**config.mk**
```make
export PLATFORM = ihp-sg13g2
export DESIGN_NAME = hilo_unit
export DESIGN_NICKNAME = d
export VERILOG_FILES = /design/src/rtl/hilo_unit.sv
export SDC_FILE = /design/constraint.sdc
export NUM_CORES = 1
export LEC_CHECK = 0
export ABC_AREA = 1
export BUFFER_PORTS_ARGS = -buffer_cell sg13g2_buf_4
export CORE_ASPECT_RATIO = 1.25
export CORE_MARGIN = 30
export CORE_UTILIZATION = 56
export DETAILED_ROUTE_END_ITERATION = 8
export GPL_TIMING_DRIVEN = 0
export MAX_ROUTING_LAYER = Metal4
export PLACE_DENSITY = 0.8
export REMOVE_ABC_BUFFERS = 1
export SLEW_MARGIN = 10
export SYNTH_ARGS = -nofsm -noshare
export SYNTH_HDL_FRONTEND = slang
export SYNTH_SLANG_ARGS = --single-unit
```
**constraint.sdc**
```tcl
create_clock -name clk -period 3.7 [get_ports clk]
set_clock_uncertainty 0.1 [all_clocks]
set_input_delay 0.37 -clock clk [delete_from_list [all_inputs] [get_ports clk]]
set_output_delay 0.37 -clock clk [all_outputs]
set_load 0.1 [all_outputs]
```
**src/rtl/hilo_unit.sv**
```systemverilog
// HI/LO register unit with modelled multi-cycle mult/div latency and pipeline stall.
// Optional macro HILO_BYPASS_EN: in the commit cycle, reads return the result about to commit.
module hilo_unit #(
  parameter int unsigned MUL_LAT = 4,
  parameter int unsigned DIV_LAT = 12
) (
  input  logic        clk,
  input  logic        reset,
  input  logic [3:0]  alu_control,
  input  logic [31:0] alu_high,
  input  logic [31:0] alu_low,
  input  logic        start,
  input  logic        mthi,
  input  logic        mtlo,
  input  logic [31:0] mt_data,
  input  logic        mfhi,
  input  logic        mflo,
  output logic [31:0] rd_data,
  output logic        busy,
  output logic        stall
);

  typedef enum logic {IDLE, BUSY} state_t;

  localparam logic [3:0] ALU_MUL = 4'd3;
  localparam logic [3:0] ALU_DIV = 4'd4;
  localparam logic [3:0] MUL_CNT = 4'(MUL_LAT);
  localparam logic [3:0] DIV_CNT = 4'(DIV_LAT);

  state_t      state, state_nxt;
  logic [31:0] hi, lo, shadow_hi, shadow_lo;
  logic [3:0]  cnt;
  logic        is_mul, is_div, issue, commit, mt_ok;

  assign is_mul = (alu_control == ALU_MUL);
  assign is_div = (alu_control == ALU_DIV);
  assign issue  = (state == IDLE) && start && (is_mul || is_div);
  assign commit = (state == BUSY) && (cnt == 4'd1);
  // Any start in IDLE owns the cycle; a concurrent mt write is dropped.
  assign mt_ok  = (state == IDLE) && !start;

  always_ff @(posedge clk or posedge reset) begin
    if (reset) state <= IDLE;
    else       state <= state_nxt;
  end

  always_comb begin
    state_nxt = state;
    case (state)
      IDLE:    if (issue)  state_nxt = BUSY;
      BUSY:    if (commit) state_nxt = IDLE;
      default: state_nxt = IDLE;
    endcase
  end

  always_ff @(posedge clk or posedge reset) begin
    if (reset) begin
      hi        <= '0;
      lo        <= '0;
      shadow_hi <= '0;
      shadow_lo <= '0;
      cnt       <= '0;
    end else if (state == BUSY) begin
      cnt <= cnt - 4'd1;
      if (commit) begin
        hi <= shadow_hi;
        lo <= shadow_lo;
      end
    end else if (issue) begin
      shadow_hi <= alu_high;
      shadow_lo <= alu_low;
      cnt       <= is_mul ? MUL_CNT : DIV_CNT;
    end else if (mt_ok) begin
      if (mthi) hi <= mt_data;
      if (mtlo) lo <= mt_data;
    end
  end

  always_comb begin
    logic [31:0] rhi, rlo;
    busy = (state == BUSY);
    rhi  = hi;
    rlo  = lo;
`ifdef HILO_BYPASS_EN
    if (commit) begin
      rhi = shadow_hi;
      rlo = shadow_lo;
    end
    stall = busy && (start || mthi || mtlo || ((mfhi || mflo) && !commit));
`else
    stall = busy && (start || mthi || mtlo || mfhi || mflo);
`endif
    if (mfhi)      rd_data = rhi;
    else if (mflo) rd_data = rlo;
    else           rd_data = '0;
  end

endmodule

```
# Word-level counts from Yosys, hierarchy flattened
# Index checks and enable logic that the tools add are counted.
[classes] add_sub_neg=1 eq_ne=5 mux=18 bitwise=1 n_reduce_logical=18
[op_table] operator="$mux 32" n=12
[op_table] operator="$mux 4" n=3
[op_table] operator="$reduce_and 4->1" n=2
[op_table] operator="$reduce_bool 2->1" n=4
[op_table] operator="$logic_and 1x1->1" n=5
[op_table] operator="$logic_or 1x1->1" n=5
[op_table] operator="$eq 4x1->1 const B" n=1
[op_table] operator="$eq 4x2->1 const B" n=1
[op_table] operator="$eq 4x3->1 const B" n=1
[op_table] operator="$sub 4x1->4 const B" n=1
[op_table] operator="$mux 1" n=2
[op_table] operator="$ne 2x1->1 const B" n=1
[op_table] operator="$ne 2x2->1 const B" n=1
[op_table] operator="$pmux 1 s2" n=1
[op_table] operator="$reduce_and 2->1" n=1
[op_table] operator="$logic_not 1->1" n=1
[op_table] operator="$not 1->1" n=1
[totals] register_bits=133 inputBits=107 out_inout_bits=34 wordCells=49

# Depth between registers and ports, before layout
# Gate-level depths: netlist of run 1.
[depth] word_depth=5 ltp_mapped=9 ltp_nobuf=9

# Worst setup path before layout of run 1
# No wires, ideal clock.
[synth_path] path_type="in2out" from="input port mfhi" to="output port rd_data[10]" arrival_time_ns=1.518 t_required_ns=3.230 path_slack_ns=1.712 stages=5 path_cell_list="buf_1 inv_1 nand2_1 buf_1 o21ai_1"
[synth_between] elab_chain_cells=1
[synth_rtl] element="start: declaration" line="16" rtl="input logic mfhi,"
[synth_rtl] element="$mux 32" line="93" rtl="if (mfhi) rd_data = rhi;"
[synth_rtl] element="end: declaration" line="18" rtl="output logic [31:0] rd_data,"
# Every way passes these cells.

# Worst setup path after layout of run 1
[layout_path] from="input port mfhi" to="output port rd_data[6]"
# The elaborated chain is that of the path after synthesis.

==> results of run 1 <==
## cells in the mapped netlist (3+ instances only)
cell | number | area, um2
buf_1 | 13 | 94.3
dfrbpq_1 | 133 | 6520
inv_1 | 134 | 729
a21oi_2 | 64 | 929
nand2_1 | 77 | 559
o21ai_1 | 101 | 916
a21oi_1 | 67 | 608
buf_2 | 17 | 154
nor2_1 | 78 | 566
nor2_2 | 56 | 610
nand3_1 | 4 | 36.3
buf_16 | 12 | 544
nand2_2 | 3 | 32.7
nand2b_1 | 3 | 27.2
## state kept, by name, summed over array words and instances (netlist names)
register / count
hi: 32
lo: 32
shadow_hi: 32
shadow_lo: 32
cnt: 4
busy: 1
## power by group through the flow
stage | Sequential, mW | Clock, mW | Combinational (mW)
6_report | 2.96 | 1.82 | 1.99
5_1_grt | 3.00 | 1.90 | 2.18
4_1_cts | 2.96 | 1.83 | 2.01
3_5_place_dp | 2.97 | 0 | 1.98
3_3_place_gp | 2.98 | 0 | 2.00
2_1_floorplan | 2.97 | 0 | 1.52
## cell usage in the layout, fill, tap and decap left out, types with 33 or more instances in the layout
master and n:
a21oi_2 64, a21oi_1 67, buf_8 33, nor2_1 78, dfrbpq_1 133, buf_4 140, inv_1 139, nand2_1 77
nor2_2 56, buf_1 96, o21ai_1 101
## cell families (layout without fill, tap and decap cells)
family | after synthesis | count (layout) | synth area share [%]
AOI/OAI and AO/OA | 232 | 232 | 19.7
and+or+nand+nor | 222 | 222 | 14.8
buffers and inverters | 184 | 428 | 13.2
DFF | 133 | 133 | 52.3
## cell type report
cell class,count,area [um2],area share [%]
flip-flops and latches,133,6520,41.1
multi-input cells,454,4290,27.1
clock inverters,5,27.2,0.172
repair buffers,236,2730,17.2
clock buffers,49,1500,9.49
inverters,138,773,4.88
## how the worst max path moves through the flow
stage	to	cells past startpoint	startpoint	slack (ps)
3_3_place_gp	lo[29]	5	busy	-660
6_report	rd_data[6]	9	mfhi	1480
2_1_floorplan	hi[19]	5	busy	-80
5_1_grt	rd_data[6]	9	mfhi	1310
3_5_place_dp	rd_data[6]	9	mfhi	1440
4_1_cts	rd_data[6]	9	mfhi	1440
## per-layer routing
metal | vias up | track usage [%] | share of wire (%)
Metal1 | 3010 | - | -
Metal2 | 2484 | 21.7 | 57
Metal4 | 0 | 0 | 1.5
Metal3 | 73 | 12.2 | 41
Metal5 | - | - | 0
## critical path: stages
cell and delay (ps):
buf_4 80, buf_1 200, inv_1 70, nand2_1 40
buf_1 130, buf_1 270, buf_1 280, o21ai_1 140
buf_4 170
==> impl_metrics.sql, run 1 <==
INSERT INTO impl_metrics (metric_group, metric, value, unit) VALUES
('outcome', 'run_status', 'finished, violations left', ''),
('outcome', 'violations_in_the_final_reports', 'fanout limit', ''),
('hold_path', 'min_delay_worst_endpoint', 'shadow_lo[3]', ''),
('drt', 'metal2Wirelength', '15300', 'um'),
('finish', 'final_cell_count_no_fill', '1015', ''),
('worst_setup_path', 'critical_path_class', 'input pin to output port', ''),
('power_and_ir_drop', 'cell_pwr_density', '427', 'nW/um2'),
('timing', 'worst_slew_margin_rel', '88.2', '%'),
('placed_design', 'io_buffers', '140', ''),
('grt', 'grt_pass1_wl', '40600', 'um'),
('clock_network', 'cts-root-buf', 'buf_8', ''),
('worst_setup_path', 'timing.reg2reg.worst_path_depth', '13', ''),
('timing', 'finalHoldViolations', '0', ''),
('timing', 'timing.final.crit_period', '2220', 'ps'),
('die', 'n_tap_cell', '0', ''),
('finish', 'diodes', '0', ''),
('power_and_ir_drop', 'post-layout-total-power', '6.77', 'mW'),
('finish', 'layout.nets', '1119', ''),
('worst_setup_path', 'arrival', '1750', 'ps'),
('drt', 'routed-via-count', '5567', ''),
('hold_path', 'hold_path_start', 'alu_low[3]', ''),
('worst_setup_path', 'timing.reg2reg.setup_slack', '1570', 'ps'),
('finish', 'layout.core_utilization', '71.6', '%'),
('clock_network', 'cts_hold_repair.buffers', '0', ''),
('drt', 'drc', '0', ''),
('placed_design', 'detailedPlace.worstSlack', '1440', 'ps'),
('finish', 'layout-area-overhead-vs-synth', '27.2', '%'),
('die', 'floorplan.die.height', '227', 'um'),
('timing', 'rsz0062_at_grt', 'false', ''),
('worst_setup_path', 'critPathLaunchType', 'input pin', ''),
('logic_synthesis', 'ys_types', '20', ''),
('power_and_ir_drop', 'power.leakage', '527', 'nW'),
('logic_synthesis', 'postSynthCellCount', '771', ''),
('grt', 'groute.usage.overall', '11.4', '%'),
('timing', 'fin_tns_setup', '0', 'ps'),
('drt', 'routed-wl-metal3', '11100', 'um'),
('hold_path', 'min_delay_path_depth', '3', ''),
('power_and_ir_drop', 'total_switching_power', '2.04', 'mW'),
('power_and_ir_drop', 'power.internal', '4.73', 'mW'),
('grt', 'grt_antenna_before_repair', '0', ''),
('drt', 'routed_wirelength', '26700', 'um'),
('worst_setup_path', 'critical_path.max_fanout', '8', ''),
('clock_network', 'tritoncts', 'built', ''),
('drt', 'route.antenna.remaining_nets', '0', ''),
('drt', 'first_iter_violations', '267', ''),
('die', 'starting_density_of_the_core', '56.3', '%'),
('die', 'io_pins', '141', ''),
('die', 'fp.dieW', '193', 'um'),
('grt', 'grt_pass1_vias', '5762', ''),
('power_and_ir_drop', 'vdd_drop_max', '8560', 'uV'),
('timing', 'hold_slack', '80.7', 'ps'),
('logic_synthesis', 'synth.yosys.seq_area_share', '52.3', '%'),
('finish', 'final.fill_count', '1035', ''),
('worst_setup_path', 'worstSetupEndpointType', 'output port', ''),
('clock_network', 'post_cts.repair.setup_buffers', '0', ''),
('logic_synthesis', 'synth_flop_cell', 'dfrbpq_1', ''),
('timing', 'setup_violations', '0', ''),
('finish', 'final_layout_size_suffix_gt1_share', '31.1', '%'),
('grt', 'grt_max_degree', '17', ''),
('timing', 'finalMaxSlewViolations', '0', ''),
('clock_network', 'clock_latency', '360', 'ps'),
('power_and_ir_drop', 'seq_power_share', '43.7', '%'),
('logic_synthesis', 'postSynthRegisterBits', '133', ''),
('timing', 'number_of_max_fanout_violations_in_the_final_report', '1', ''),
('die', 'fp.dieArea', '43800', 'um2'),
('timing', 'max_slew.worst_pin.slew', '295', 'ps'),
('placed_design', 'placed_cell_area', '14300', 'um2'),
('logic_synthesis', 'mappedNetlistArea', '12500', 'um2'),
('drt', 'detail_route.first_pass.iterations', '6', ''),
('clock_network', 'clkSlewWorstSetupHoldPaths', '20', 'ps'),
('power_and_ir_drop', 'power_frac_comb', '29.5', '%');
Power figures use the tool's default switching activity.
==> inputs of run 2 (changes only) <==
CORE_UTILIZATION = 51   (was 56)
PLACE_DENSITY = 0.77   (was 0.8)
clock period = 1.8 ns   (was 3.7 ns; I/O delays follow)
==> impl_metrics.sql, run 2 (synthesized netlist as in run 1, its figures left out) <==
INSERT INTO impl_metrics (metric_group, metric, value, unit) VALUES
('drt', 'metal4RoutedLength', '908', 'um'),
('drt', 'metal2Wirelength', '16300', 'um'),
('drt', 'route.antenna.remaining_nets', '0', ''),
('power_and_ir_drop', 'vdd_drop_max', '44600', 'uV'),
('grt', 'globalRoutemetal4Util', '0.160', '%'),
('die', 'n_tap_cell', '0', ''),
('worst_setup_path', 'critical_path_required', '1940', 'ps'),
('worst_setup_path', 'critical_path_class', 'flop to flop', ''),
('timing', 'worst_slew_margin_rel', '88.7', '%'),
('power_and_ir_drop', 'cell_pwr_density', '820', 'nW/um2'),
('power_and_ir_drop', 'power.leakage', '604', 'nW'),
('die', 'floorplan.rows', '46', ''),
('finish', 'diodes', '0', ''),
('outcome', 'run_status', 'finished, violations left', ''),
('drt', 'routed_wirelength', '29100', 'um'),
('drt', 'routed_wl_per_cell', '26.6', 'um'),
('job', 'drv.max_cap_violation_count', '0', ''),
('worst_setup_path', 'cp.buffers_inverters', '8', ''),
('grt', 'grt_antenna_before_repair', '0', ''),
('clock_network', 'cts-root-to-sink-buffers', '3', ''),
('placed_design', 'numPlacedInstances', '960', ''),
('finish', 'final.fill_count', '1079', ''),
('die', 'starting_density_of_the_core', '51.4', '%'),
('die', 'fp.dieArea', '46900', 'um2'),
('timing', 'post-route-period-util', '92.2', '%'),
('finish', 'commonest_cells_after_routing_fill_and_taps_aside', 'buf_4, inv_1, dfrbpq_1, o21ai_1, dlygate4sd3_1', ''),
('timing', 'rsz0062_at_grt', 'false', ''),
('outcome', 'violations_in_the_final_reports', 'fanout limit', ''),
('grt', 'groute.layer.metal2.usage', '22.7', '%'),
('worst_setup_path', 'r2r_start', 'busy', ''),
('grt', 'grt_pass1_wl', '44800', 'um'),
('worst_setup_path', 'worst_path_dominant_cell_family', 'buffers and inverters', ''),
('clock_network', 'clock_sinks', '133', ''),
('die', 'placeableCoreArea', '24200', 'um2'),
('grt', 'metal3_resource_use_gr', '12.1', '%'),
('drt', 'detail_route.first_pass.iterations', '4', ''),
('worst_setup_path', 'cp_common_cell', 'buf_2', ''),
('hold_path', 'worstHoldPathType', 'input pin to flop', ''),
('timing', 'hold_slack', '18.4', 'ps'),
('worst_setup_path', 'worstSetupEndpointType', 'flop', ''),
('clock_network', 'clkSlewWorstSetupHoldPaths', '20', 'ps'),
('clock_network', 'clock_latency', '360', 'ps'),
('timing', 'number_of_max_fanout_violations_in_the_final_report', '1', ''),
('die', 'io_pins', '141', ''),
('drt', 'drc', '0', ''),
('clock_network', 'cts_inserted_buffers', '49', ''),
('worst_setup_path', 'arrival', '1800', 'ps'),
('worst_setup_path', 'critPathLaunch', 'busy', ''),
('placed_design', 'io_buffers', '140', ''),
('hold_path', 'hold_path_start', 'mt_data[11]', ''),
('drt', 'routed-via-count', '5973', ''),
('die', 'fp.dieW', '200', 'um'),
('die', 'floorplan.die.height', '235', 'um'),
('worst_setup_path', 'critical_path.cell_chain', 'inv_8 -> buf_4 -> buf_2 -> nand2_1 -> inv_1 -> nand2_2 -> buf_8 -> buf_2 -> buf_2 -> buf_2 -> nor2_1 -> a21oi_1', ''),
('clock_network', 'cts-root-buf', 'buf_8', ''),
('grt', 'grt_pass1_vias', '6257', ''),
('finish', 'most_common_cell_after_layout_fill_and_taps_aside', 'buf_4', ''),
('finish', 'final_cell_count_no_fill', '1094', ''),
('timing', 'timing.final.crit_period', '1660', 'ps'),
('finish', 'layout-area-overhead-vs-synth', '38.7', '%'),
('grt', 'groute.usage.overall', '11.7', '%'),
('clock_network', 'cts_max_level', '5', ''),
('worst_setup_path', 'critPathLaunchType', 'flop', ''),
('grt', 'busiest_layer', 'Metal2', ''),
('finish', 'final_layout_size_suffix_gt1_share', '31.8', '%'),
('worst_setup_path', 'critical_path.max_fanout', '8', ''),
('timing', 'finalHoldViolations', '0', ''),
('timing', 'maxClockFrequency', '0.603', 'GHz'),
('placed_design', 'gp_routability_congestion', '0.646', ''),
('timing', 'max_slew.worst_pin.slew', '284', 'ps'),
('timing', 'setup_violations', '0', ''),
('grt', 'grt_max_degree', '17', ''),
('worst_setup_path', 'longest_individual_stage_delay_on_the_worst_path', '220', 'ps'),
('clock_network', 'tritoncts', 'built', ''),
('drt', 'routed-wl-metal3', '11800', 'um'),
('timing', 'finalMaxSlewViolations', '0', ''),
('placed_design', 'sum_of_net_half_perimeters_after_detailed_placement', '20900', 'um'),
('drt', 'drt-vias-per-instance', '5.46', ''),
('drt', 'first_iter_violations', '296', ''),
('finish', 'layout.nets', '1198', ''),
('worst_setup_path', 'cp_slowest_cell', 'dfrbpq_2', ''),
('grt', 'globalRouteOverflowTotal', '0', '');
==> run 2: layout make-up <==
type / count / area [um2] / area share (%)
timing repair buffer: 315 / 4160 / 24.1
clock buffer: 49 / 1500 / 8.71
multi-input combinational: 454 / 4290 / 24.9
inverter: 138 / 773 / 4.48
clock inverter: 5 / 27.2 / 0.158
sequential: 133 / 6520 / 37.7
==> run 2: final timing paths <==
check / endpoint / slack, ps / depth (start not counted)
max: shadow_hi[0] / 140 / 12
min: hi[11] / 20 / 5
max reg2reg: shadow_hi[0] / 140 / 12
min reg2reg: shadow_hi[31] / 190 / 2
max in group asynchronous: hi[22] / 770 / 6
min in group asynchronous: hi[11] / 320 / 4
==> run 2: stage by stage <==
stage          instance area (um2)  total power, mW  setup slack (ps)  utilization, %  setup TNS [ps]
2_1_floorplan                11600             9.17             -1980               -         -286870
3_3_place_gp                 13600             9.91             -2520            56.2         -465260
3_5_place_dp                 14300             10.2              -648            59.1          -38140
4_1_cts                      17300             14.2             -2.41            71.3           -3.48
5_1_grt                      17300             14.8              21.4            71.4               0
6_report                     17300             14.2               141            71.4               0
==> run 2: tightest hold or removal path: stages <==
cell and delay (ps):
buf_4 60, nand2_1 50, o21ai_1 60, nor2_2 70, a21oi_2 30
==> run 2: metal layers <==
layer	vias to the layer above	share of wire, %
Metal1	3180	-
Metal2	2659	56
Metal3	134	41
Metal4	0	3.1
Metal5	-	0
==> run 2: what timing repair did <==
item / 4_1_cts / 5_1_grt
hold buffers: 80 / 1
setup buffers: 3 / 0
setup endpoints to repair: 152 / 88
resized for setup: 40 / 1
endpoints found under the hold margin: 86 / 1
pin swaps: 2 / 0
==> run 2: report_power, final <==
part | internal, mW | total (mW) | switching, mW
sequential | 5.80 | 6.09 | 0.285
clock | 2.64 | 3.75 | 1.11
combinational | 1.45 | 4.33 | 2.88
total | 9.89 | 14.2 | 4.27
